The PDK used here is IHP SG13G2 with a modified .lib file: the timing, capacitance and power values were changed, while the .lef, .gds and wire RC files are unchanged. All results below are for the modified .lib, and differ from what the original PDK gives.

**src/rtl/gpioemu_host.sv**
```systemverilog
// Bus initiator for gpioemu: writes A1/A2, starts the operation, polls status, reads W and ones-count.
// Optional poll timeout enabled by defining GPIOEMU_HOST_TIMEOUT_EN.
module gpioemu_host #(
  parameter int         SETUP_CYC  = 2,
  parameter int         STROBE_CYC = 2,
  parameter int         HOLD_CYC   = 1,
  parameter logic [1:0] DONE_CODE  = 2'b11,
  parameter int         POLL_MAX   = 1023
) (
  input  logic        clk,
  input  logic        reset,
  input  logic        cmd_valid,
  output logic        cmd_ready,
  input  logic [23:0] cmd_arg1,
  input  logic [23:0] cmd_arg2,
  output logic        rsp_valid,
  input  logic        rsp_ready,
  output logic [31:0] rsp_result,
  output logic [23:0] rsp_ones,
  output logic        rsp_timeout,
  output logic        busy,
  output logic [15:0] saddress,
  output logic        srd,
  output logic        swr,
  output logic [31:0] sdata_wr,
  input  logic [31:0] sdata_rd
);

  localparam int PH_MAX = (SETUP_CYC > STROBE_CYC) ?
                          ((SETUP_CYC > HOLD_CYC) ? SETUP_CYC : HOLD_CYC) :
                          ((STROBE_CYC > HOLD_CYC) ? STROBE_CYC : HOLD_CYC);
  localparam int PW = $clog2(PH_MAX + 1);

  localparam logic [15:0] ADDR_A1  = 16'h037F;
  localparam logic [15:0] ADDR_A2  = 16'h0388;
  localparam logic [15:0] ADDR_GO  = 16'h03A0;
  localparam logic [15:0] ADDR_W   = 16'h0390;
  localparam logic [15:0] ADDR_CNT = 16'h0398;

  typedef enum logic [2:0] {
    S_IDLE, S_WR_A1, S_WR_A2, S_WR_GO, S_POLL, S_RD_W, S_RD_CNT, S_RESP
  } state_t;

  typedef enum logic [1:0] {
    P_SETUP, P_STROBE, P_HOLD
  } phase_t;

  state_t        r_state, w_state_next;
  phase_t        r_phase, w_phase_next;
  logic [PW-1:0] r_pcnt, w_pcnt_next;
  logic [PW-1:0] w_phase_last;

  logic [23:0] r_arg1, r_arg2;
  logic [15:0] r_saddress, w_saddress_next;
  logic [1:0]  r_status;
  logic [31:0] r_result;
  logic [23:0] r_ones;

  logic w_is_read, w_is_write, w_in_op;
  logic w_phase_end, w_op_end, w_capture, w_accept, w_poll_done;
  logic w_timeout_hit;

  // Operation classification and phase bookkeeping for the current bus op
  always_comb begin
    w_is_read  = (r_state == S_POLL) || (r_state == S_RD_W) || (r_state == S_RD_CNT);
    w_is_write = (r_state == S_WR_A1) || (r_state == S_WR_A2) || (r_state == S_WR_GO);
    w_in_op    = w_is_read || w_is_write;
    case (r_phase)
      P_SETUP:  w_phase_last = PW'(SETUP_CYC - 1);
      P_STROBE: w_phase_last = PW'(STROBE_CYC - 1);
      default:  w_phase_last = PW'(HOLD_CYC - 1);
    endcase
    w_phase_end = w_in_op && (r_pcnt == w_phase_last);
    w_op_end    = w_phase_end && (r_phase == P_HOLD);
    // Read data is sampled at the end of the strobe, after gpioemu has reacted to the rising edge
    w_capture   = w_is_read && w_phase_end && (r_phase == P_STROBE);
    w_accept    = cmd_valid && (r_state == S_IDLE);
    w_poll_done = (r_status == DONE_CODE);
  end

  always_comb begin
    w_state_next = r_state;
    case (r_state)
      S_IDLE:   if (w_accept) w_state_next = S_WR_A1;
      S_WR_A1:  if (w_op_end) w_state_next = S_WR_A2;
      S_WR_A2:  if (w_op_end) w_state_next = S_WR_GO;
      S_WR_GO:  if (w_op_end) w_state_next = S_POLL;
      S_POLL: begin
        if (w_op_end) begin
          if (w_poll_done)        w_state_next = S_RD_W;
          else if (w_timeout_hit) w_state_next = S_RESP;
          else                    w_state_next = S_POLL;
        end
      end
      S_RD_W:   if (w_op_end) w_state_next = S_RD_CNT;
      S_RD_CNT: if (w_op_end) w_state_next = S_RESP;
      S_RESP:   if (rsp_ready) w_state_next = S_IDLE;
      default:  w_state_next = S_IDLE;
    endcase
  end

  always_comb begin
    w_phase_next = r_phase;
    w_pcnt_next  = '0;
    if (w_accept || w_op_end || !w_in_op) begin
      w_phase_next = P_SETUP;
    end else if (w_phase_end) begin
      w_phase_next = (r_phase == P_SETUP) ? P_STROBE : P_HOLD;
    end else begin
      w_pcnt_next = r_pcnt + 1'b1;
    end
  end

  // Address is latched on op entry and kept while idle or waiting on the response
  always_comb begin
    w_saddress_next = r_saddress;
    case (w_state_next)
      S_WR_A1:  w_saddress_next = ADDR_A1;
      S_WR_A2:  w_saddress_next = ADDR_A2;
      S_WR_GO:  w_saddress_next = ADDR_GO;
      S_POLL:   w_saddress_next = ADDR_GO;
      S_RD_W:   w_saddress_next = ADDR_W;
      S_RD_CNT: w_saddress_next = ADDR_CNT;
      default:  w_saddress_next = r_saddress;
    endcase
  end

  always_ff @(posedge clk) begin
    if (reset) begin
      r_state    <= S_IDLE;
      r_phase    <= P_SETUP;
      r_pcnt     <= '0;
      r_saddress <= '0;
    end else begin
      r_state    <= w_state_next;
      r_phase    <= w_phase_next;
      r_pcnt     <= w_pcnt_next;
      r_saddress <= w_saddress_next;
    end
  end

  always_ff @(posedge clk) begin
    if (reset) begin
      r_arg1   <= '0;
      r_arg2   <= '0;
      r_status <= '0;
      r_result <= '0;
      r_ones   <= '0;
    end else if (w_accept) begin
      r_arg1   <= cmd_arg1;
      r_arg2   <= cmd_arg2;
      r_status <= '0;
      r_result <= '0;
      r_ones   <= '0;
    end else if (w_capture) begin
      case (r_state)
        S_POLL:   r_status <= sdata_rd[1:0];
        S_RD_W:   r_result <= sdata_rd;
        S_RD_CNT: r_ones   <= sdata_rd[23:0];
        default:  r_status <= r_status;
      endcase
    end
  end

`ifdef GPIOEMU_HOST_TIMEOUT_EN
  localparam int PCW = $clog2(POLL_MAX + 1);

  logic [PCW-1:0] r_poll_cnt;
  logic           r_timeout;

  // The completing poll is the one that brings the count up to POLL_MAX
  assign w_timeout_hit = (r_poll_cnt == PCW'(POLL_MAX - 1));

  always_ff @(posedge clk) begin
    if (reset) begin
      r_poll_cnt <= '0;
      r_timeout  <= 1'b0;
    end else if (w_accept) begin
      r_poll_cnt <= '0;
      r_timeout  <= 1'b0;
    end else if ((r_state == S_POLL) && w_op_end && !w_poll_done) begin
      r_poll_cnt <= r_poll_cnt + 1'b1;
      if (w_timeout_hit) r_timeout <= 1'b1;
    end
  end

  assign rsp_timeout = r_timeout;
`else
  assign w_timeout_hit = 1'b0;
  assign rsp_timeout   = 1'b0;
`endif

  // Strobes are gated by reset so a mid-job reset drops them without waiting for the edge
  assign srd       = w_is_read  && (r_phase == P_STROBE) && !reset;
  assign swr       = w_is_write && (r_phase == P_STROBE) && !reset;
  assign saddress  = r_saddress;
  assign sdata_wr  = (r_state == S_WR_A1) ? {8'h00, r_arg1} :
                     (r_state == S_WR_A2) ? {8'h00, r_arg2} : 32'h0;
  assign cmd_ready = (r_state == S_IDLE);
  assign busy      = (r_state != S_IDLE);
  assign rsp_valid = (r_state == S_RESP);
  assign rsp_result = r_result;
  assign rsp_ones   = r_ones;

endmodule
```
**config.mk**
```make
export PLATFORM = ihp-sg13g2
export DESIGN_NAME = gpioemu_host
export DESIGN_NICKNAME = d
export VERILOG_FILES = /design/src/rtl/gpioemu_host.sv
export SDC_FILE = /design/constraint.sdc
export NUM_CORES = 1
export LEC_CHECK = 0
export BUFFER_PORTS_ARGS = -buffer_cell sg13g2_buf_2
export CAP_MARGIN = 0
export CORE_UTILIZATION = 49
export CTS_BUF_LIST = sg13g2_buf_4
export DETAILED_ROUTE_END_ITERATION = 10
export LIB_FILES = /design/modified/sg13g2_stdcell_typ_1p20V_25C.lib
export PLACE_DENSITY = 0.9
export SLEW_MARGIN = 20
export SYNTH_ARGS = -nofsm -noshare
export SYNTH_HDL_FRONTEND = slang
export SYNTH_SLANG_ARGS = --single-unit
```
**constraint.sdc**
```tcl
create_clock -name clk -period 1.7 [get_ports clk]
set_clock_uncertainty 0.2 [all_clocks]
set_input_delay 0.17 -clock clk [delete_from_list [all_inputs] [get_ports clk]]
set_output_delay 0.17 -clock clk [all_outputs]
set_load 0.05 [all_outputs]
```
**ihp-sg13g2_excerpts/config.mk**
```make
# From ihp-sg13g2/config.mk (excerpt)
# A value set with ?= is a default, which the design's own settings replace.
export DONT_USE_CELLS += \
sg13g2_lgcp_1 \
sg13g2_sighold \
sg13g2_slgcp_1 \
sg13g2_dfrbp_2
export CORE_MARGIN ?= 17.5
export PLACE_DENSITY ?= 0.65
export MIN_ROUTING_LAYER    ?= Metal2
export MAX_ROUTING_LAYER    ?= Metal5
```
**ihp-sg13g2_excerpts/tech.lef**
```lef
# From ihp-sg13g2/lef/sg13g2_tech.lef (excerpt)
LAYER Metal2
  TYPE ROUTING ;
  DIRECTION VERTICAL ;
  PITCH 0.48 ;
  WIDTH 0.20 ;
END Metal2
LAYER Metal3
  TYPE ROUTING ;
  DIRECTION HORIZONTAL ;
  PITCH 0.42 ;
  WIDTH 0.20 ;
END Metal3
LAYER Metal4
  TYPE ROUTING ;
  DIRECTION VERTICAL ;
  PITCH 0.48 ;
  WIDTH 0.20 ;
END Metal4
LAYER Metal5
  TYPE ROUTING ;
  DIRECTION HORIZONTAL ;
  PITCH 0.42 ;
  WIDTH 0.20 ;
END Metal5
# From ihp-sg13g2/lef/sg13g2_stdcell.lef (excerpt)
SITE CoreSite
  CLASS CORE ;
  SIZE 0.48 BY 3.78 ;
END CoreSite
```
**ihp-sg13g2_excerpts/setRC.tcl**
```tcl
# From ihp-sg13g2/setRC.tcl (excerpt)
# kohm/um and pF/um, for estimates until the routed wires are extracted.
set_layer_rc -layer Metal2 -resistance 2.53519E-03 -capacitance 1.69121E-04
set_layer_rc -layer Metal3 -resistance 1.54329E-03 -capacitance 1.82832E-04
set_layer_rc -layer Metal4 -resistance 6.31424E-04 -capacitance 1.66454E-04
set_layer_rc -layer Metal5 -resistance 6.84051E-04 -capacitance 8.57431E-05
set_wire_rc -signal -resistance 2.07259E-03 -capacitance 1.73072E-04
set_wire_rc -clock -resistance 2.48603E-03 -capacitance 1.44812E-04
```
**ihp-sg13g2_excerpts/modified/cells.lib**
```liberty
/* modified .lib: these are not the original PDK's values */
/* An excerpt, not the whole library; the values are the modified ones that the flow read. It holds,
   for a selection of cell families, the type with the most instances after synthesis of the first
   run. It also covers part of the worst setup path after layout of the first run. Some of that
   path's arcs have their delay table, with only the index points near the path's slews and loads.
   Where several tables fit an arc's edges, the slowest sets its delay; tables that set no delay on
   this path are left out. The other tables are samples, cut to their first index points. Everything
   else is left out. */
/* /design/modified/sg13g2_stdcell_typ_1p20V_25C.lib (modified) */
library (sg13g2_stdcell_typ_1p20V_25C) {
  delay_model : table_lookup;
  capacitive_load_unit (1,pf);
  leakage_power_unit : "1pW";
  time_unit : "1ns";
  voltage_unit : "1V";
  nom_voltage : 1.2;
  power_lut_template (POWER_7x7ds1) {
    variable_1 : input_transition_time;
    variable_2 : total_output_net_capacitance;
  }
  lu_table_template (TIMING_DELAY_7x7ds1) {
    variable_1 : input_net_transition;
    variable_2 : total_output_net_capacitance;
  }
  power_lut_template (passive_POWER_7x1ds1) {
    variable_1 : input_transition_time;
  }
  cell (sg13g2_a21oi_2) {
    area : 14.5152;
    cell_leakage_power : 359.445;
    pin (Y) {
      direction : "output";
      function : "!((A1*A2)+B1)";
      max_capacitance : 0.6;
      internal_power () {
        related_pin : "B1";
        rise_power (POWER_7x7ds1) {
          index_1 ("0.0186, 0.0966");
          index_2 ("0.001, 0.0468");
          values ( \
            "0.00483286, 0.00594468", \
            "0.00481792, 0.00546377" \
          );
        }
      }
    }
    pin (A1) {
      direction : "input";
      capacitance : 0.00406913;
      rise_capacitance : 0.00403068;
      fall_capacitance : 0.00410757;
    }
    pin (A2) {
      direction : "input";
      capacitance : 0.0042562;
      rise_capacitance : 0.00431995;
      fall_capacitance : 0.00419244;
    }
    pin (B1) {
      direction : "input";
      capacitance : 0.00394808;
      rise_capacitance : 0.00404716;
      fall_capacitance : 0.00384899;
    }
  }
  cell (sg13g2_a22oi_1) {
    area : 10.8486;
    pin (Y) {
      direction : "output";
      function : "!((A1*A2)+(B1*B2))";
      max_capacitance : 0.3;
      timing () {
        related_pin : "A2";
        timing_sense : negative_unate;
        timing_type : combinational;
        when : "(A1 * B1)";
        cell_rise (TIMING_DELAY_7x7ds1) {
          index_1 ("0.0186, 0.0966");
          index_2 ("0.001, 0.0234");
          values ( \
            "0.0583218, 0.182561", \
            "0.0868653, 0.214653" \
          );
        }
      }
    }
    pin (A1) {
      direction : "input";
      capacitance : 0.00217253;
      rise_capacitance : 0.0021564;
      fall_capacitance : 0.00218865;
    }
    pin (A2) {
      direction : "input";
      capacitance : 0.00216698;
      rise_capacitance : 0.00220294;
      fall_capacitance : 0.00213103;
    }
    pin (B1) {
      direction : "input";
      capacitance : 0.00212651;
      rise_capacitance : 0.00222253;
      fall_capacitance : 0.00203049;
    }
    pin (B2) {
      direction : "input";
      capacitance : 0.00211077;
      rise_capacitance : 0.00215515;
      fall_capacitance : 0.0020664;
    }
  }
  cell (sg13g2_and2_1) {
    area : 9.072;
    cell_leakage_power : 118.345;
    pin (X) {
      direction : "output";
      function : "(A*B)";
      max_capacitance : 0.3;
      timing () {
        related_pin : "A";
        timing_sense : positive_unate;
        timing_type : combinational;
        cell_rise (TIMING_DELAY_7x7ds1) {
          index_1 ("0.0186, 0.0966");
          index_2 ("0.001, 0.0234");
          values ( \
            "0.0928165, 0.189115", \
            "0.137882, 0.235543" \
          );
        }
      }
    }
    pin (A) {
      direction : "input";
      capacitance : 0.00211032;
      rise_capacitance : 0.00211183;
      fall_capacitance : 0.00210881;
    }
    pin (B) {
      direction : "input";
      capacitance : 0.00210498;
      rise_capacitance : 0.00214928;
      fall_capacitance : 0.00206067;
    }
  }
  cell (sg13g2_buf_1) {
    area : 7.2576;
    cell_leakage_power : 173.198;
    pin (X) {
      direction : "output";
      function : "A";
      max_capacitance : 0.3;
      timing () {
        related_pin : "A";
        timing_sense : positive_unate;
        timing_type : combinational;
        cell_rise (TIMING_DELAY_7x7ds1) {
          index_1 ("0.0186, 0.0966");
          index_2 ("0.001, 0.0234");
          values ( \
            "0.05318, 0.123387", \
            "0.0887825, 0.159674" \
          );
        }
      }
    }
    pin (A) {
      direction : "input";
      capacitance : 0.00178808;
      rise_capacitance : 0.00181126;
      fall_capacitance : 0.0017649;
    }
  }
  cell (sg13g2_buf_8) {
    area : 23.5872;
    pin (X) {
      direction : "output";
      function : "A";
      max_capacitance : 2.4;
      timing () {
        related_pin : "A";
        timing_sense : positive_unate;
        timing_type : combinational;
        cell_fall (TIMING_DELAY_7x7ds1) {
          index_1 ("0.0186, 0.0966, 0.174, 0.3294");
          index_2 ("0.001, 0.1872");
          values ( \
            "0.0674537, 0.137585", \
            "0.107212, 0.178638", \
            "0.133683, 0.207424", \
            "0.171921, 0.250893" \
          );
        }
      }
    }
    pin (A) {
      direction : "input";
      capacitance : 0.00676697;
      rise_capacitance : 0.00687999;
      fall_capacitance : 0.00665395;
    }
  }
  cell (sg13g2_dfrbpq_1) {
    area : 48.9888;
    cell_leakage_power : 556.462;
    pin (Q) {
      direction : "output";
      function : "IQ";
      max_capacitance : 0.3;
    }
    pin (CLK) {
      direction : "input";
      capacitance : 0.00213265;
      rise_capacitance : 0.0022864;
      fall_capacitance : 0.00195328;
      internal_power () {
        rise_power (passive_POWER_7x1ds1) {
          index_1 ("0.0186, 0.0966, 0.174");
          values ( \
            "0.0176749, 0.0170568, 0.017099" \
          );
        }
      }
    }
    pin (D) {
      direction : "input";
      capacitance : 0.00109311;
      rise_capacitance : 0.00108534;
      fall_capacitance : 0.00110088;
    }
    pin (RESET_B) {
      direction : "input";
      capacitance : 0.00391673;
      rise_capacitance : 0.00392437;
      fall_capacitance : 0.00391035;
    }
    ff (IQ,IQN) {
      clear : "RESET_B'";
      clocked_on : "CLK";
      next_state : "D";
    }
  }
  cell (sg13g2_dfrbpq_2) {
    area : 50.8032;
    pin (Q) {
      direction : "output";
      function : "IQ";
      max_capacitance : 0.6;
      timing () {
        related_pin : "CLK";
        timing_sense : non_unate;
        timing_type : rising_edge;
        cell_rise (TIMING_DELAY_7x7ds1) {
          index_1 ("0.0186, 0.0966");
          index_2 ("0.001, 0.0468, 0.078");
          values ( \
            "0.262942, 0.375615, 0.444002", \
            "0.321894, 0.434552, 0.502888" \
          );
        }
      }
    }
    pin (CLK) {
      direction : "input";
      capacitance : 0.00213988;
      rise_capacitance : 0.00229388;
      fall_capacitance : 0.0019602;
    }
    pin (D) {
      direction : "input";
      capacitance : 0.00109593;
      rise_capacitance : 0.00108826;
      fall_capacitance : 0.00110359;
    }
    pin (RESET_B) {
      direction : "input";
      capacitance : 0.00395065;
      rise_capacitance : 0.00395863;
      fall_capacitance : 0.00394401;
    }
    ff (IQ,IQN) {
      clear : "RESET_B'";
      clocked_on : "CLK";
      next_state : "D";
    }
  }
  cell (sg13g2_inv_1) {
    area : 5.4432;
    cell_leakage_power : 76.8639;
    pin (Y) {
      direction : "output";
      function : "!(A)";
      max_capacitance : 0.3;
    }
    pin (A) {
      direction : "input";
      capacitance : 0.00206456;
      rise_capacitance : 0.00210182;
      fall_capacitance : 0.00202731;
    }
  }
  cell (sg13g2_inv_2) {
    area : 7.2576;
    pin (Y) {
      direction : "output";
      function : "!(A)";
      max_capacitance : 0.6;
      timing () {
        related_pin : "A";
        timing_sense : negative_unate;
        timing_type : combinational;
        cell_fall (TIMING_DELAY_7x7ds1) {
          index_1 ("0.0186, 0.0966, 0.174");
          index_2 ("0.001, 0.0468");
          values ( \
            "0.0299338, 0.123984", \
            "0.0591973, 0.202841", \
            "0.0743246, 0.261559" \
          );
        }
      }
    }
    pin (A) {
      direction : "input";
      capacitance : 0.00408591;
      rise_capacitance : 0.00415901;
      fall_capacitance : 0.00401281;
    }
  }
  cell (sg13g2_mux2_2) {
    area : 19.9584;
    cell_leakage_power : 284.549;
    pin (X) {
      direction : "output";
      function : "(!S*A0)+(S*A1)";
      max_capacitance : 0.6;
      timing () {
        related_pin : "A0";
        timing_sense : positive_unate;
        timing_type : combinational;
        cell_rise (TIMING_DELAY_7x7ds1) {
          index_1 ("0.0186, 0.0966");
          index_2 ("0.001, 0.0468");
          values ( \
            "0.0846107, 0.157696", \
            "0.120028, 0.193534" \
          );
        }
      }
    }
    pin (A0) {
      direction : "input";
      capacitance : 0.00202362;
      rise_capacitance : 0.00205243;
      fall_capacitance : 0.0019948;
    }
    pin (A1) {
      direction : "input";
      capacitance : 0.00209895;
      rise_capacitance : 0.00212786;
      fall_capacitance : 0.00207003;
    }
    pin (S) {
      direction : "input";
      capacitance : 0.00368079;
      rise_capacitance : 0.00371468;
      fall_capacitance : 0.0036469;
    }
  }
  cell (sg13g2_nand2_1) {
    area : 7.2576;
    cell_leakage_power : 125.931;
    pin (Y) {
      direction : "output";
      function : "!(A*B)";
      max_capacitance : 0.3;
      timing () {
        related_pin : "A";
        timing_sense : negative_unate;
        timing_type : combinational;
        cell_rise (TIMING_DELAY_7x7ds1) {
          index_1 ("0.0186, 0.0966, 0.174");
          index_2 ("0.001, 0.0234");
          values ( \
            "0.0265801, 0.101627", \
            "0.0511356, 0.15153", \
            "0.0633898, 0.19107" \
          );
        }
      }
      internal_power () {
        related_pin : "B";
        rise_power (POWER_7x7ds1) {
          index_1 ("0.0186, 0.0966, 0.174");
          index_2 ("0.001, 0.0234, 0.039");
          values ( \
            "0.00303068, 0.0032599, 0.00322156", \
            "0.00279366, 0.0030484, 0.00305648", \
            "0.00297441, 0.00295259, 0.00301025" \
          );
        }
      }
    }
    pin (A) {
      direction : "input";
      capacitance : 0.00227988;
      rise_capacitance : 0.00231284;
      fall_capacitance : 0.00224693;
    }
    pin (B) {
      direction : "input";
      capacitance : 0.00235271;
      rise_capacitance : 0.00244586;
      fall_capacitance : 0.00225956;
    }
  }
  cell (sg13g2_nor2_1) {
    area : 7.2576;
    cell_leakage_power : 77.9481;
    pin (Y) {
      direction : "output";
      function : "!(A+B)";
      max_capacitance : 0.3;
    }
    pin (A) {
      direction : "input";
      capacitance : 0.00206766;
      rise_capacitance : 0.00204828;
      fall_capacitance : 0.00208704;
    }
    pin (B) {
      direction : "input";
      capacitance : 0.00198496;
      rise_capacitance : 0.00203508;
      fall_capacitance : 0.00193483;
    }
  }
  cell (sg13g2_nor2_2) {
    area : 10.8864;
    pin (Y) {
      direction : "output";
      function : "!(A+B)";
      max_capacitance : 0.3;
      timing () {
        related_pin : "A";
        timing_sense : negative_unate;
        timing_type : combinational;
        cell_fall (TIMING_DELAY_7x7ds1) {
          index_1 ("0.0186, 0.0966, 0.174");
          index_2 ("0.001, 0.0234, 0.039");
          values ( \
            "0.029556, 0.0635211, 0.0854885", \
            "0.0611124, 0.114958, 0.142113", \
            "0.0788611, 0.149735, 0.183854" \
          );
        }
      }
    }
    pin (A) {
      direction : "input";
      capacitance : 0.00394626;
      rise_capacitance : 0.00391517;
      fall_capacitance : 0.00397735;
    }
    pin (B) {
      direction : "input";
      capacitance : 0.00381094;
      rise_capacitance : 0.00391076;
      fall_capacitance : 0.00371111;
    }
  }
  cell (sg13g2_o21ai_1) {
    area : 9.072;
    cell_leakage_power : 176.03;
    pin (Y) {
      direction : "output";
      function : "!((A1+A2)*B1)";
      max_capacitance : 0.3;
      timing () {
        related_pin : "A1";
        timing_sense : negative_unate;
        timing_type : combinational;
        cell_rise (TIMING_DELAY_7x7ds1) {
          index_1 ("0.0186, 0.0966, 0.174");
          index_2 ("0.001, 0.0234, 0.039");
          values ( \
            "0.106278, 0.355567, 0.526265", \
            "0.151604, 0.407091, 0.578238", \
            "0.181076, 0.451186, 0.62296" \
          );
        }
      }
    }
    pin (A1) {
      direction : "input";
      capacitance : 0.00343898;
      rise_capacitance : 0.00353346;
      fall_capacitance : 0.0033445;
    }
    pin (A2) {
      direction : "input";
      capacitance : 0.00340741;
      rise_capacitance : 0.00359809;
      fall_capacitance : 0.00321673;
    }
    pin (B1) {
      direction : "input";
      capacitance : 0.00327382;
      rise_capacitance : 0.00336561;
      fall_capacitance : 0.00318203;
    }
  }
  cell (sg13g2_or2_1) {
    area : 9.072;
    cell_leakage_power : 139.023;
    pin (X) {
      direction : "output";
      function : "(A+B)";
      max_capacitance : 0.3;
      timing () {
        related_pin : "A";
        timing_sense : positive_unate;
        timing_type : combinational;
        cell_rise (TIMING_DELAY_7x7ds1) {
          index_1 ("0.0186, 0.0966");
          index_2 ("0.001, 0.0234");
          values ( \
            "0.0851137, 0.184735", \
            "0.141231, 0.241642" \
          );
        }
      }
    }
    pin (A) {
      direction : "input";
      capacitance : 0.00195031;
      rise_capacitance : 0.00194285;
      fall_capacitance : 0.00195777;
    }
    pin (B) {
      direction : "input";
      capacitance : 0.00181472;
      rise_capacitance : 0.00185568;
      fall_capacitance : 0.00177376;
    }
  }
  cell (sg13g2_tiehi) {
    area : 7.2576;
    cell_leakage_power : 43.5496;
    pin (L_HI) {
      direction : "output";
      function : "1";
    }
  }
  cell (sg13g2_xor2_1) {
    area : 14.5152;
    cell_leakage_power : 280.922;
    pin (X) {
      direction : "output";
      function : "(A^B)";
      max_capacitance : 0.3;
      timing () {
        related_pin : "A";
        timing_sense : non_unate;
        timing_type : combinational;
        cell_rise (TIMING_DELAY_7x7ds1) {
          index_1 ("0.0186, 0.0966, 0.174");
          index_2 ("0.001, 0.0234");
          values ( \
            "0.0904383, 0.293627", \
            "0.134503, 0.344601", \
            "0.161469, 0.38751" \
          );
        }
      }
    }
    pin (A) {
      direction : "input";
      capacitance : 0.00499838;
      rise_capacitance : 0.00505788;
      fall_capacitance : 0.00493889;
    }
    pin (B) {
      direction : "input";
      capacitance : 0.00446798;
      rise_capacitance : 0.00453859;
      fall_capacitance : 0.00439737;
    }
  }
}
```
(results with the modified .lib)
; ---- Use of the excerpt's cells after synthesis of the first run
[synth_cells_by_type]
columns = lib_cell, count, area_um2
row1 = nand2_1, 147, 1066.9
row2 = dfrbpq_1, 119, 5829.7
row3 = a21oi_2, 70, 1016.1
row4 = buf_1, 34, 246.8
row5 = inv_1, 27, 147.0
row6 = a22oi_1, 26, 282.1
row7 = buf_8, 16, 377.4
row8 = nor2_1, 13, 94.3
row9 = o21ai_1, 10, 90.7
row10 = nor2_2, 4, 43.5
row11 = or2_1, 4, 36.3
row12 = and2_1, 3, 27.2
row13 = inv_2, 2, 14.5
row14 = mux2_2, 1, 20.0
row15 = xor2_1, 1, 14.5
row16 = tiehi, 1, 7.3
row17 = other types (19), 186, 2331.5
row18 = total, 664, 11645.7

; ---- Slew, load and delay along the final worst setup path of the first run
; Extracted parasitics: loads include the wires, and delays are computed at the effective capacitance, not at the whole load.
[layout_path_start]
kind = flip-flop to output port
launch_clock_arrival_ns = 0.3857
[layout_arcs]
columns = lib_cell, pins, edge_in_out, input_wire_delay_ns, in_slew_ns, load_pF, cell_delay_ns, out_arrival_ns
row1 = dfrbpq_2, CLK->Q, rise->rise, 0.0000, 0.0373, 0.0179, 0.3187, 0.7043
row2 = buf_1, A->X, rise->rise, 0.0001, 0.0768, 0.0146, 0.1225, 0.8269
row3 = nor2_2, A->Y, rise->fall, 0.0002, 0.0728, 0.0074, 0.0650, 0.8921
row4 = buf_8, A->X, fall->fall, 0.0000, 0.0402, 0.0467, 0.0952, 0.9873
row5 = buf_8, A->X, fall->fall, 0.0017, 0.0349, 0.0391, 0.0900, 1.0790
row6 = a22oi_1, A2->Y, fall->rise, 0.0003, 0.0317, 0.0141, 0.1360, 1.2154
row7 = inv_2, A->Y, rise->fall, 0.0004, 0.1462, 0.0191, 0.1363, 1.3520
row8 = buf_8, A->X, fall->fall, 0.0005, 0.0989, 0.0563, 0.1283, 1.4808
[layout_path_end]
arrival_time_ns = 1.4828
t_required_ns = 1.3300
setup_slack_ns = -0.1528

(results with the modified .lib)
==> results.md, run 1 <==
* Max-fanout violation count at 1
* DR vias at 6551
* Antenna Cells at 0
* Worst Tran Pin Value at 0.236 ns
* H-tree depth at 5
* Cell Rows at 40
* Tot GR Track Use at 11.6%
* Min setup slack post-route at -0.153 ns
* Die Wd at 189 um
* Post-Synthesis Cell Area at 11600 um^2
* Full die area at 35800 um^2
* CTS sink count at 119
* Outcome: complete, but fails checks
* Max IR drop VDD at 17.9 mV
* Synth Instances at 664
* Worst flop-to-flop path startpoint: r_state[0]
* Total power at 8.87 mW
* Most Used Layer, Global Route: Metal2
* Vias in the first global route at 6244
* WS Path Type: flop to primary output
* Synth cell count leaders: nand2_1 (147), dfrbpq_1 (119), nand2_2 (74)
* Metal4 usage at 0.987%
* DR vias/cell at 5.61
* Crit Reg-Reg Endpoint: rsp_result[13]
* Core Box Area at 23200 um^2
* Routed wire length at 34.0 mm
* Final core utilization at 74.8%
* RSZ-0062 raised after global routing: true
* Tmin final at 1.85 ns
* Fraction of layout cells with a size suffix above 1 at 44.2%
* WL/cell at 29.1 um
* Sw Pwr at 1.14 mW
* Tap cells at 0
* Failing checks: fanout limit, setup timing
* Post-synth top flop: dfrbpq_1
* P_int at 7.73 mW
* Pwr Density at 511 nW/um^2
* CP endpoint kind: primary output
* Fmax at 0.540 GHz
* Yosys synthesis warning count at 1
* FF-to-FF setup slack at -0.02 ns
* Sequential-to-total area share from yosys stat at 50.1%
* Worst EP required at 1.33 ns
* Hold WC Path Type: primary input to flop
* Synth Area per Inst at 17.5 um^2
* Synth-to-layout area growth at 49.1%
* Worst slack at placement at -0.0398 ns
* Post-synth top area share at 50.1%
* Metal3 usage at 15.3%
* # placed instances at 997
* Critical path origin: r_state[2]
* R2R cell count at 12
* Initial DRC Count at 567
* Relative slew slack at 90.6%
* Number of I/O pins at 194
* WP data arrival at 1.48 ns
* Total gr overflow at 0
* LEAKAGE at 588 nW
* Nets at 1245
* Antenna violations before repair at 0
* Clock buffer depth at 3
* Initial core utilization at 50.1%
* Hold Vio Cnt, Final at 0
* TritonCTS buffer count at 49
* Comb pwr share at 8.5%
* Crit path max fanout at 7
* First-pass GRT wire length at 46.8 mm
* Cell accounting for the most synthesized area: dfrbpq_1
* Die Span Y at 189 um
* Crit share post-route at 109%
* Max-slew violations at 0
* Part of the power in registers at 70.2%
* Max-Cap Viols at 0
* Count leader, synth: nand2_1
* Top cells by area in the synthesized netlist: dfrbpq_1 (50%), nand2_1 (9.2%), a21oi_2 (8.7%), nand2_2 (6.9%), buf_16 (4.3%)
* Hold WS at 0.170 ns
* Clock power frac at 21.3%
* DR pass1 iterations at 5
* Antenna Nets Post-Route at 0
* Switching share of power at 12.8%
* Yosys cell types at 35
* Metal2 Use GR at 32.2%
* Detailed placer's ending HPWL at 19.7 mm
* CTS tree: built
* Post-route DRC at 0
* # setup viols final at 36
* Largest net degree at the start of global routing at 17
* CTS root buf: buf_4
* Final Instance Count excl. Fillers at 1168
* Worst setup endpoint: sdata_wr[11]
* Synth Register Bits at 119
* Critical Path Start Type: flop
* Placer Congestion at 0.574
* Worst-Skew Late Latency at 0.40 ns
* Clock slew at reported path FFs at 0.04 ns
* Port bufs at 178
==> state kept, by name (all words and copies together), names as in the netlist <==
register / cells
rsp_result: 32
r_state: 3
r_status: 2
r_phase: 2
r_arg2: 24
r_pcnt: 2
r_arg1: 24
saddress: 6
rsp_ones: 24
==> final cells by class <==
class,instances,area [um^2]
flip-flops and latches,119,5840
clock inverters,9,49.0
tie cells,134,973
multi-input cells,438,4530
inverters,31,236
fillers,892,5860
clock buffers,49,711
repair buffers,388,5030
==> stage by stage <==
step,instance area (um^2),setup TNS (ns)
final,17400,-1.75
after global routing,17400,-9.13
after CTS,16500,-1.92
after detailed placement,13700,-0.159
after global placement,13700,-0.0313
after floorplan,12600,-0.590
==> power by group through the flow <==
stage               combinational, mW  sequential [mW]  clock [mW]
global placement                0.430             6.28           0
floorplan                       0.321             6.29           0
global route                    0.799             6.22        2.03
CTS                             0.613             6.22        1.84
finish                          0.756             6.22        1.89
detailed placement              0.438             6.28           0
==> what timing repair did <==
item / in CTS / in global routing
hold buffers: 83 / 0
endpoints found under the hold margin: 115 / 0
pin swaps: 15 / 22
setup buffers: 7 / 27
setup endpoints to repair: 55 / 128
gates resized for setup: 109 / 121
==> worst min-delay path by stage <==
stage | start | end | slack [ns] | depth (start not counted)
6_report | sdata_rd[28] | rsp_result[28] | 0.17 | 4
5_1_grt | sdata_rd[28] | rsp_result[28] | 0.13 | 4
4_1_cts | cmd_arg1[3] | r_arg1[3] | 0.15 | 4
3_5_place_dp | cmd_arg2[16] | r_arg2[16] | 0.17 | 3
3_3_place_gp | cmd_arg2[4] | r_arg2[4] | 0.17 | 3
2_1_floorplan | sdata_rd[0] | r_status[0] | 0.09 | 2
==> cells in the final DEF, fill, tap and decap left out, types with 58 or more instances in the layout <==
cell type | netlist | layout
dfrbpq_1 | 119 | 115
nand2_1 | 147 | 129
buf_4 | 8 | 62
nand2_2 | 74 | 92
buf_1 | 34 | 63
dlygate4sd3_1 | 0 | 83
buf_2 | 5 | 168
tiehi | 1 | 119
a21oi_2 | 70 | 85
buf_8 | 16 | 58
==> routing by layer <==
metal   wire (um)  up-vias  part of all wire, %
Metal5         34        -                 0.10
Metal4       3020        4                  8.9
Metal3      12400      372                   36
Metal2      18600     3043                   55
Metal1          -     3132                    -
==> worst max-delay path, cell delays in order (launching register included) <==
cell and delay (ns):
dfrbpq_2 0.32, buf_1 0.12, nor2_2 0.07, buf_8 0.10, buf_8 0.09, a22oi_1 0.14
inv_2 0.14, buf_8 0.13
==> kinds of logic (layout without fill, tap and decap cells) <==
family | Yosys count | after routing | synth area share (%)
AND/OR/NAND/NOR | 275 | 275 | 20.4
other | 2 | 134 | 0.125
buffers and inverters | 105 | 477 | 12.6
AO/OA/AOI/OAI | 161 | 161 | 16.5
XOR/XNOR | 1 | 1 | 0.125
multiplexers | 1 | 1 | 0.171
flip-flops | 119 | 119 | 50.1
Power figures use the tool's default switching activity.
==> run 2, diff against run 1 <==
CORE_UTILIZATION = 58   (was 49)
PLACE_DENSITY = 0.95   (was 0.9)
clock period = 2.4 ns   (was 1.7 ns; I/O delays follow)
(results with the modified .lib)
==> run 2 against run 1 <==
Net effect:
- the flow finishes with violations (fanout limit)
- clock power is 30% lower
- first-iteration DRC count is 0.35% lower
- register-to-register slack better by 0.15 ns
- worst hold slack worse by 0.11 ns
- total power is 31% lower
- sequential cell count stayed put
- cell area is 9.7% lower
- largest cell class unchanged
- worst setup slack better by 0.28 ns
- combinational power is 45% lower
- routed wire length is 5.3% lower
- global-route usage is 2.3 points higher
==> results.md, run 2 (synthesis gave the netlist of run 1 again) <==
* Outcome: complete, but fails checks
* Failing checks: fanout limit
* Comb pwr share at 6.8%
* LEAKAGE at 427 nW
* Clock power frac at 21.6%
* Max-slew violations at 0
* Crit Reg-Reg Endpoint: r_arg2[22]
* P_int at 5.39 mW
* Metal4 usage at 2.19%
* Core Box Area at 19700 um^2
* Hold WC Path Type: primary input to flop
* Fmax at 0.440 GHz
* Synth-to-layout area growth at 34.6%
* Tmin final at 2.27 ns
* TritonCTS buffer count at 49
* Hold Crit Start: cmd_valid
* Critical Path Start Type: flop
* Die Span Y at 177 um
* Total gr overflow at 0
* Most common cell after layout, fill and taps aside: buf_2
* Min setup slack post-route at 0.126 ns
* DR vias at 6340
* Sw Pwr at 0.766 mW
* Worst Tran Pin Value at 0.376 ns
* Area after DPL at 13400 um^2
* Full die area at 31200 um^2
* Max-fanout violation count at 1
* Detailed placer's ending HPWL at 19.4 mm
* Clock buffer depth at 3
* DR pass1 iterations at 4
* Relative slew slack at 85.0%
* Cell Rows at 37
* WP data arrival at 2.26 ns
* Antenna violations before repair at 0
* Hold Crit Depth at 4
* Part of the power in registers at 71.6%
* Worst slack at placement at 0.283 ns
* CTS sink count at 119
* Crit share post-route at 94.7%
* Worst Hold Path EP: saddress[8]
* Number of flip-flops under the largest register name at 32
* CP endpoint kind: flop
* Initial DRC Count at 565
* Number of I/O pins at 194
* # setup viols final at 0
* Worst flop-to-flop path startpoint: r_state[1]
* Final Instance Area at 15700 um^2
* Nets at 1194
* Metal3 usage at 16.4%
* Die Wd at 177 um
* Worst EP required at 2.38 ns
* Most Used Layer, Global Route: Metal2
* Metal2 Use GR at 40.0%
* Pwr Density at 393 nW/um^2
* Antenna Nets Post-Route at 0
* Vias in the first global route at 6185
* CTS root buf: buf_4
* Max IR drop VDD at 6.00 mV
* FILL cells at 719
* Largest net degree at the start of global routing at 17
* Clock slew at reported path FFs at 0.04 ns
* DR vias/cell at 5.68
* Post-route DRC at 0
* R2R cell count at 9
* WS Path Type: flop to flop
* Worst-Skew Late Latency at 0.38 ns
* H-tree depth at 5
* Fraction of layout cells with a size suffix above 1 at 35.5%
* CTS tree: built
* Tot GR Track Use at 13.9%
* Hold Vio Cnt, Final at 0
* Port bufs at 178
* Initial core utilization at 59.0%
* First-pass GRT wire length at 48.0 mm
* Routed wire length at 32.2 mm
* FF-to-FF setup slack at 0.13 ns
* Commonest non-fill, non-tap cells in the layout: buf_2 (185), nand2_1 (145), tiehi (119), dfrbpq_1 (117), dlygate4sd3_1 (86)
* WL/cell at 28.9 um
* Placer Congestion at 0.550
* Switching share of power at 12.4%
* Tap cells at 0
* Max-Cap Viols at 0
* Crit path max fanout at 8
* Antenna Cells at 0
## run 2: cell types whose count changed in the layout (fill, tap and decap cells not counted), moves of 16 or more
| cell | delta |
|---|---|
| buf_8 | -58 |
| inv_2 | -26 |
| inv_1 | +25 |
| nand2_1 | +16 |
| nand2_2 | -16 |
| buf_2 | +17 |
## run 2: through the flow
| step | setup TNS (ns) | power, mW | hold slack, ns | util, % | instances |
|---|---|---|---|---|---|
| 2_1_floorplan | 0 | 4.68 | 0.159 | - | 796 |
| 3_3_place_gp | 0 | 4.74 | 0.198 | 68.0 | 968 |
| 3_5_place_dp | 0 | 4.75 | 0.204 | 68.0 | 968 |
| 4_1_cts | 0 | 6.09 | 0.0292 | 79.0 | 1112 |
| 5_1_grt | -0.00459 | 6.29 | 0.0475 | 79.4 | 1117 |
| 6_report | 0 | 6.15 | 0.0598 | 79.4 | 1117 |
## run 2: layout make-up
type | count | area, um^2 | area share (%)
timing repair buffer | 337 | 3580 | 22.8
tie | 134 | 973 | 6.21
clock buffer | 49 | 711 | 4.54
multi-input combinational | 438 | 4340 | 27.7
inverter | 31 | 187 | 1.19
clock inverter | 9 | 49.0 | 0.313
sequential | 119 | 5830 | 37.2
## run 2: what timing repair did
item                                    4_1_cts  5_1_grt
hold buffers                                 86        0
hold endpoints to repair                    108        0
gates cloned                                  0        0
endpoints found under the setup margin       10       24
pin swaps                                     0        2
setup buffers                                 0        5
gates resized for setup                       3       13
## run 2: power by group through the flow
| stage | clock network, mW | registers (mW) | logic, mW |
|---|---|---|---|
| detailed placement | 0 | 4.45 | 0.295 |
| floorplan | 0 | 4.46 | 0.227 |
| global route | 1.43 | 4.41 | 0.449 |
| global placement | 0 | 4.45 | 0.290 |
| CTS | 1.29 | 4.41 | 0.386 |
| finish | 1.33 | 4.41 | 0.419 |
## run 2: critical path, stage by stage (launching register included)
cell	delay (ns)
dfrbpq_2	0.33
buf_1	0.15
nor2_2	0.13
nand2_2	0.12
inv_4	0.09
and2_2	0.20
buf_1	0.22
nand2_1	0.10
a21oi_1	0.10
dlygate4sd3_1	0.44
## run 2: worst max path at each step
stage	endpoint	slack (ns)	startpoint
2_1_floorplan	r_pcnt[1]	0.43	r_state[0]
3_3_place_gp	sdata_wr[4]	0.35	r_state[0]
3_5_place_dp	rsp_ones[4]	0.28	r_pcnt[0]
4_1_cts	sdata_wr[3]	0.03	r_state[0]
5_1_grt	rsp_ones[16]	-0.005	r_pcnt[0]
6_report	r_arg2[22]	0.13	r_state[1]
## run 2: routing by layer
| layer | routed length, um | share of wire, % |
|---|---|---|
| Metal5 | 1 | 0.0031 |
| Metal4 | 3520 | 11 |
| Metal3 | 11100 | 34 |
| Metal2 | 17600 | 55 |
==> run 3, diff against run 2 <==
BUFFER_PORTS_ARGS = -buffer_cell sg13g2_buf_4   (was -buffer_cell sg13g2_buf_2)
(results with the modified .lib)
==> run 3 against run 2 <==
Net effect:
- the flow still finishes with violations (fanout limit)
- clock power about the same
- total power increased by 0.46%
- routed wire length fell by 3.1%
- critical path depth decreased by 1
- cell count fell by 0.45%
- first-iteration DRC count shrank 18%
- worst setup slack gained 0.031 ns
- cell area rose by 5.6%
- count of clock-buffer cells in the layout did not move
- sequential power about the same
==> results.md, run 3 (synthesis gave the netlist of run 1 again) <==
* Worst EP required at 1.96 ns
* Antenna Nets Post-Route at 0
* Tot GR Track Use at 13.5%
* Full die area at 31200 um^2
* Metal2 Use GR at 38.7%
* Switching share of power at 12.3%
* Tap cells at 0
* Clock power frac at 21.3%
* Worst Tran Pin Value at 0.373 ns
* Max-Cap Viols at 0
* WS Path Type: flop to primary output
* Vias in the first global route at 6194
* CTS tree: built
* Crit path max fanout at 8
* Fmax at 0.446 GHz
* DR vias at 6204
* Number of flip-flops under the largest register name at 32
* LEAKAGE at 432 nW
* CP endpoint kind: primary output
* Comb pwr share at 7.4%
* Relative slew slack at 85.1%
* Crit share post-route at 93.4%
* WP data arrival at 1.80 ns
* Metal3 usage at 16.0%
* Max-fanout violation count at 1
* Initial core utilization at 59.0%
* DR vias/cell at 5.58
* CP bufs+invs at 5
* Fraction of layout cells with a size suffix above 1 at 35.4%
* Core Box Area at 19700 um^2
* Nets at 1189
* Antenna violations before repair at 0
* Wire length on Metal4 at 2.53 mm
* # setup viols final at 0
* Routed wire length at 31.3 mm
* Failing checks: fanout limit
* Cell Rows at 37
* CTS root buf: buf_4
* WL Metal3 at 10.9 mm
* Outcome: complete, but fails checks
* First-pass GRT wire length at 46.8 mm
* Tmin final at 2.24 ns
* Part of the power in registers at 71.3%
* Metal4 usage at 2.02%
* Commonest non-fill, non-tap cells in the layout: buf_4 (227), nand2_1 (145), tiehi (119), dfrbpq_1 (118), dlygate4sd3_1 (82)
* Die Span Y at 177 um
* Cell mode on critical path: buf_2
* TritonCTS buffer count at 49
* Port bufs at 178
* Delay-heaviest family, CP: buffers and inverters
* Worst-path cell chain: buf_2, nand2_2, nor2_2, buf_2, buf_1, a22oi_1, inv_1, buf_4
* Metal2 Routed Length at 17.8 mm
* Most Used Layer, Global Route: Metal2
* Pwr Density at 373 nW/um^2
* CP max-delay cell: dfrbpq_1
* Clock slew at reported path FFs at 0.04 ns
* Die Wd at 177 um
* Final Instance Area at 16600 um^2
* Critical Path Start Type: flop
* Detailed placer's ending HPWL at 19.9 mm
* Hold WC Path Type: primary input to flop
* H-tree depth at 5
* Final core utilization at 83.9%
* Max IR drop VDD at 6.41 mV
* Antenna Cells at 0
* Post-route DRC at 0
* P_int at 5.42 mW
* Area after DPL at 14400 um^2
* Critical Path Max Stage Delay at 0.36 ns
* Hold Vio Cnt, Final at 0
* Worst-Skew Late Latency at 0.38 ns
* Most common cell after layout, fill and taps aside: buf_4
* Synth-to-layout area growth at 42.2%
* Largest net degree at the start of global routing at 17
* CTS sink count at 119
* Total gr overflow at 0
* Number of I/O pins at 194
* WL/cell at 28.1 um
* Clock buffer depth at 3
* DR pass1 iterations at 5
* Placer Congestion at 0.546
* Sw Pwr at 0.759 mW
* Initial DRC Count at 466
* Max-slew violations at 0
[run 3: cell types whose count changed in the layout (fill, tap and decap cells not counted)]
cell	previous run	this run
and2_1	2	3
and2_2	1	0
buf_1	64	65
buf_2	185	7
buf_4	51	227
dfrbpq_1	117	118
dfrbpq_2	2	1
dlygate4sd3_1	86	82
nor2_1	13	11
nor2_2	4	6
[run 3: per-stage QoR]
step	power (mW)	setup TNS (ns)	hold WS, ns	setup WS [ns]	instances
floorplan	4.68	0	0.159	0.434	796
global placement	4.78	0	0.199	0.257	967
detailed placement	4.79	0	0.205	0.213	967
CTS	6.12	0	0.0254	0.0356	1109
global route	6.32	-0.0112	0.0231	-0.0112	1112
finish	6.18	0	0.0267	0.157	1112
[run 3: routing by layer]
layer / share of wire, % / vias up
Metal1: - / 3001
Metal2: 57 / 2890
Metal3: 35 / 311
Metal4: 8.1 / 2
Metal5: 0.0096 / -
[run 3: path summary, 6_finish.rpt]
kind / cells past startpoint / from / slack, ns / endpoint
worst max-delay path: 8 / r_state[1] / 0.16 / sdata_wr[5]
worst min-delay path: 4 / cmd_valid / 0.03 / saddress[8]
worst max register to register: 6 / r_pcnt[0] / 0.17 / rsp_ones[20]
worst min register to register: 2 / r_arg2[8] / 0.23 / r_arg2[8]
[run 3: power by group through the flow]
stage	clock (mW)	combinational (mW)	sequential (mW)
floorplan	0	0.227	4.46
global placement	0	0.332	4.45
detailed placement	0	0.337	4.45
CTS	1.28	0.430	4.41
global route	1.43	0.484	4.41
finish	1.32	0.455	4.41
[run 3: area by class of cell]
cell class | instances | area (um^2)
Sequential cell | 119 | 5830
Timing Repair Buffer | 332 | 4460
Multi-Input combinational cell | 438 | 4350
Fill cell | 636 | 3180
Tie cell | 134 | 973
Clock buffer | 49 | 711
Inverter | 31 | 187
Clock inverter | 9 | 49.0
[run 3: worst reg2reg max path, delay by kind of cell, from the launching register on]
kind / cells / stage delay, ns
and+or+nand+nor: 4 / 1.16
DFF: 1 / 0.36
buffers and inverters: 1 / 0.26
AOI/OAI and AO/OA: 1 / 0.07
[run 3: what timing repair did]
item / 4_1_cts / 5_1_grt
endpoints found under the setup margin: 24 / 22
hold buffers: 82 / 0
hold endpoints to repair: 109 / 0
pin swaps: 1 / 1
setup buffers: 2 / 3
gates resized for setup: 2 / 5
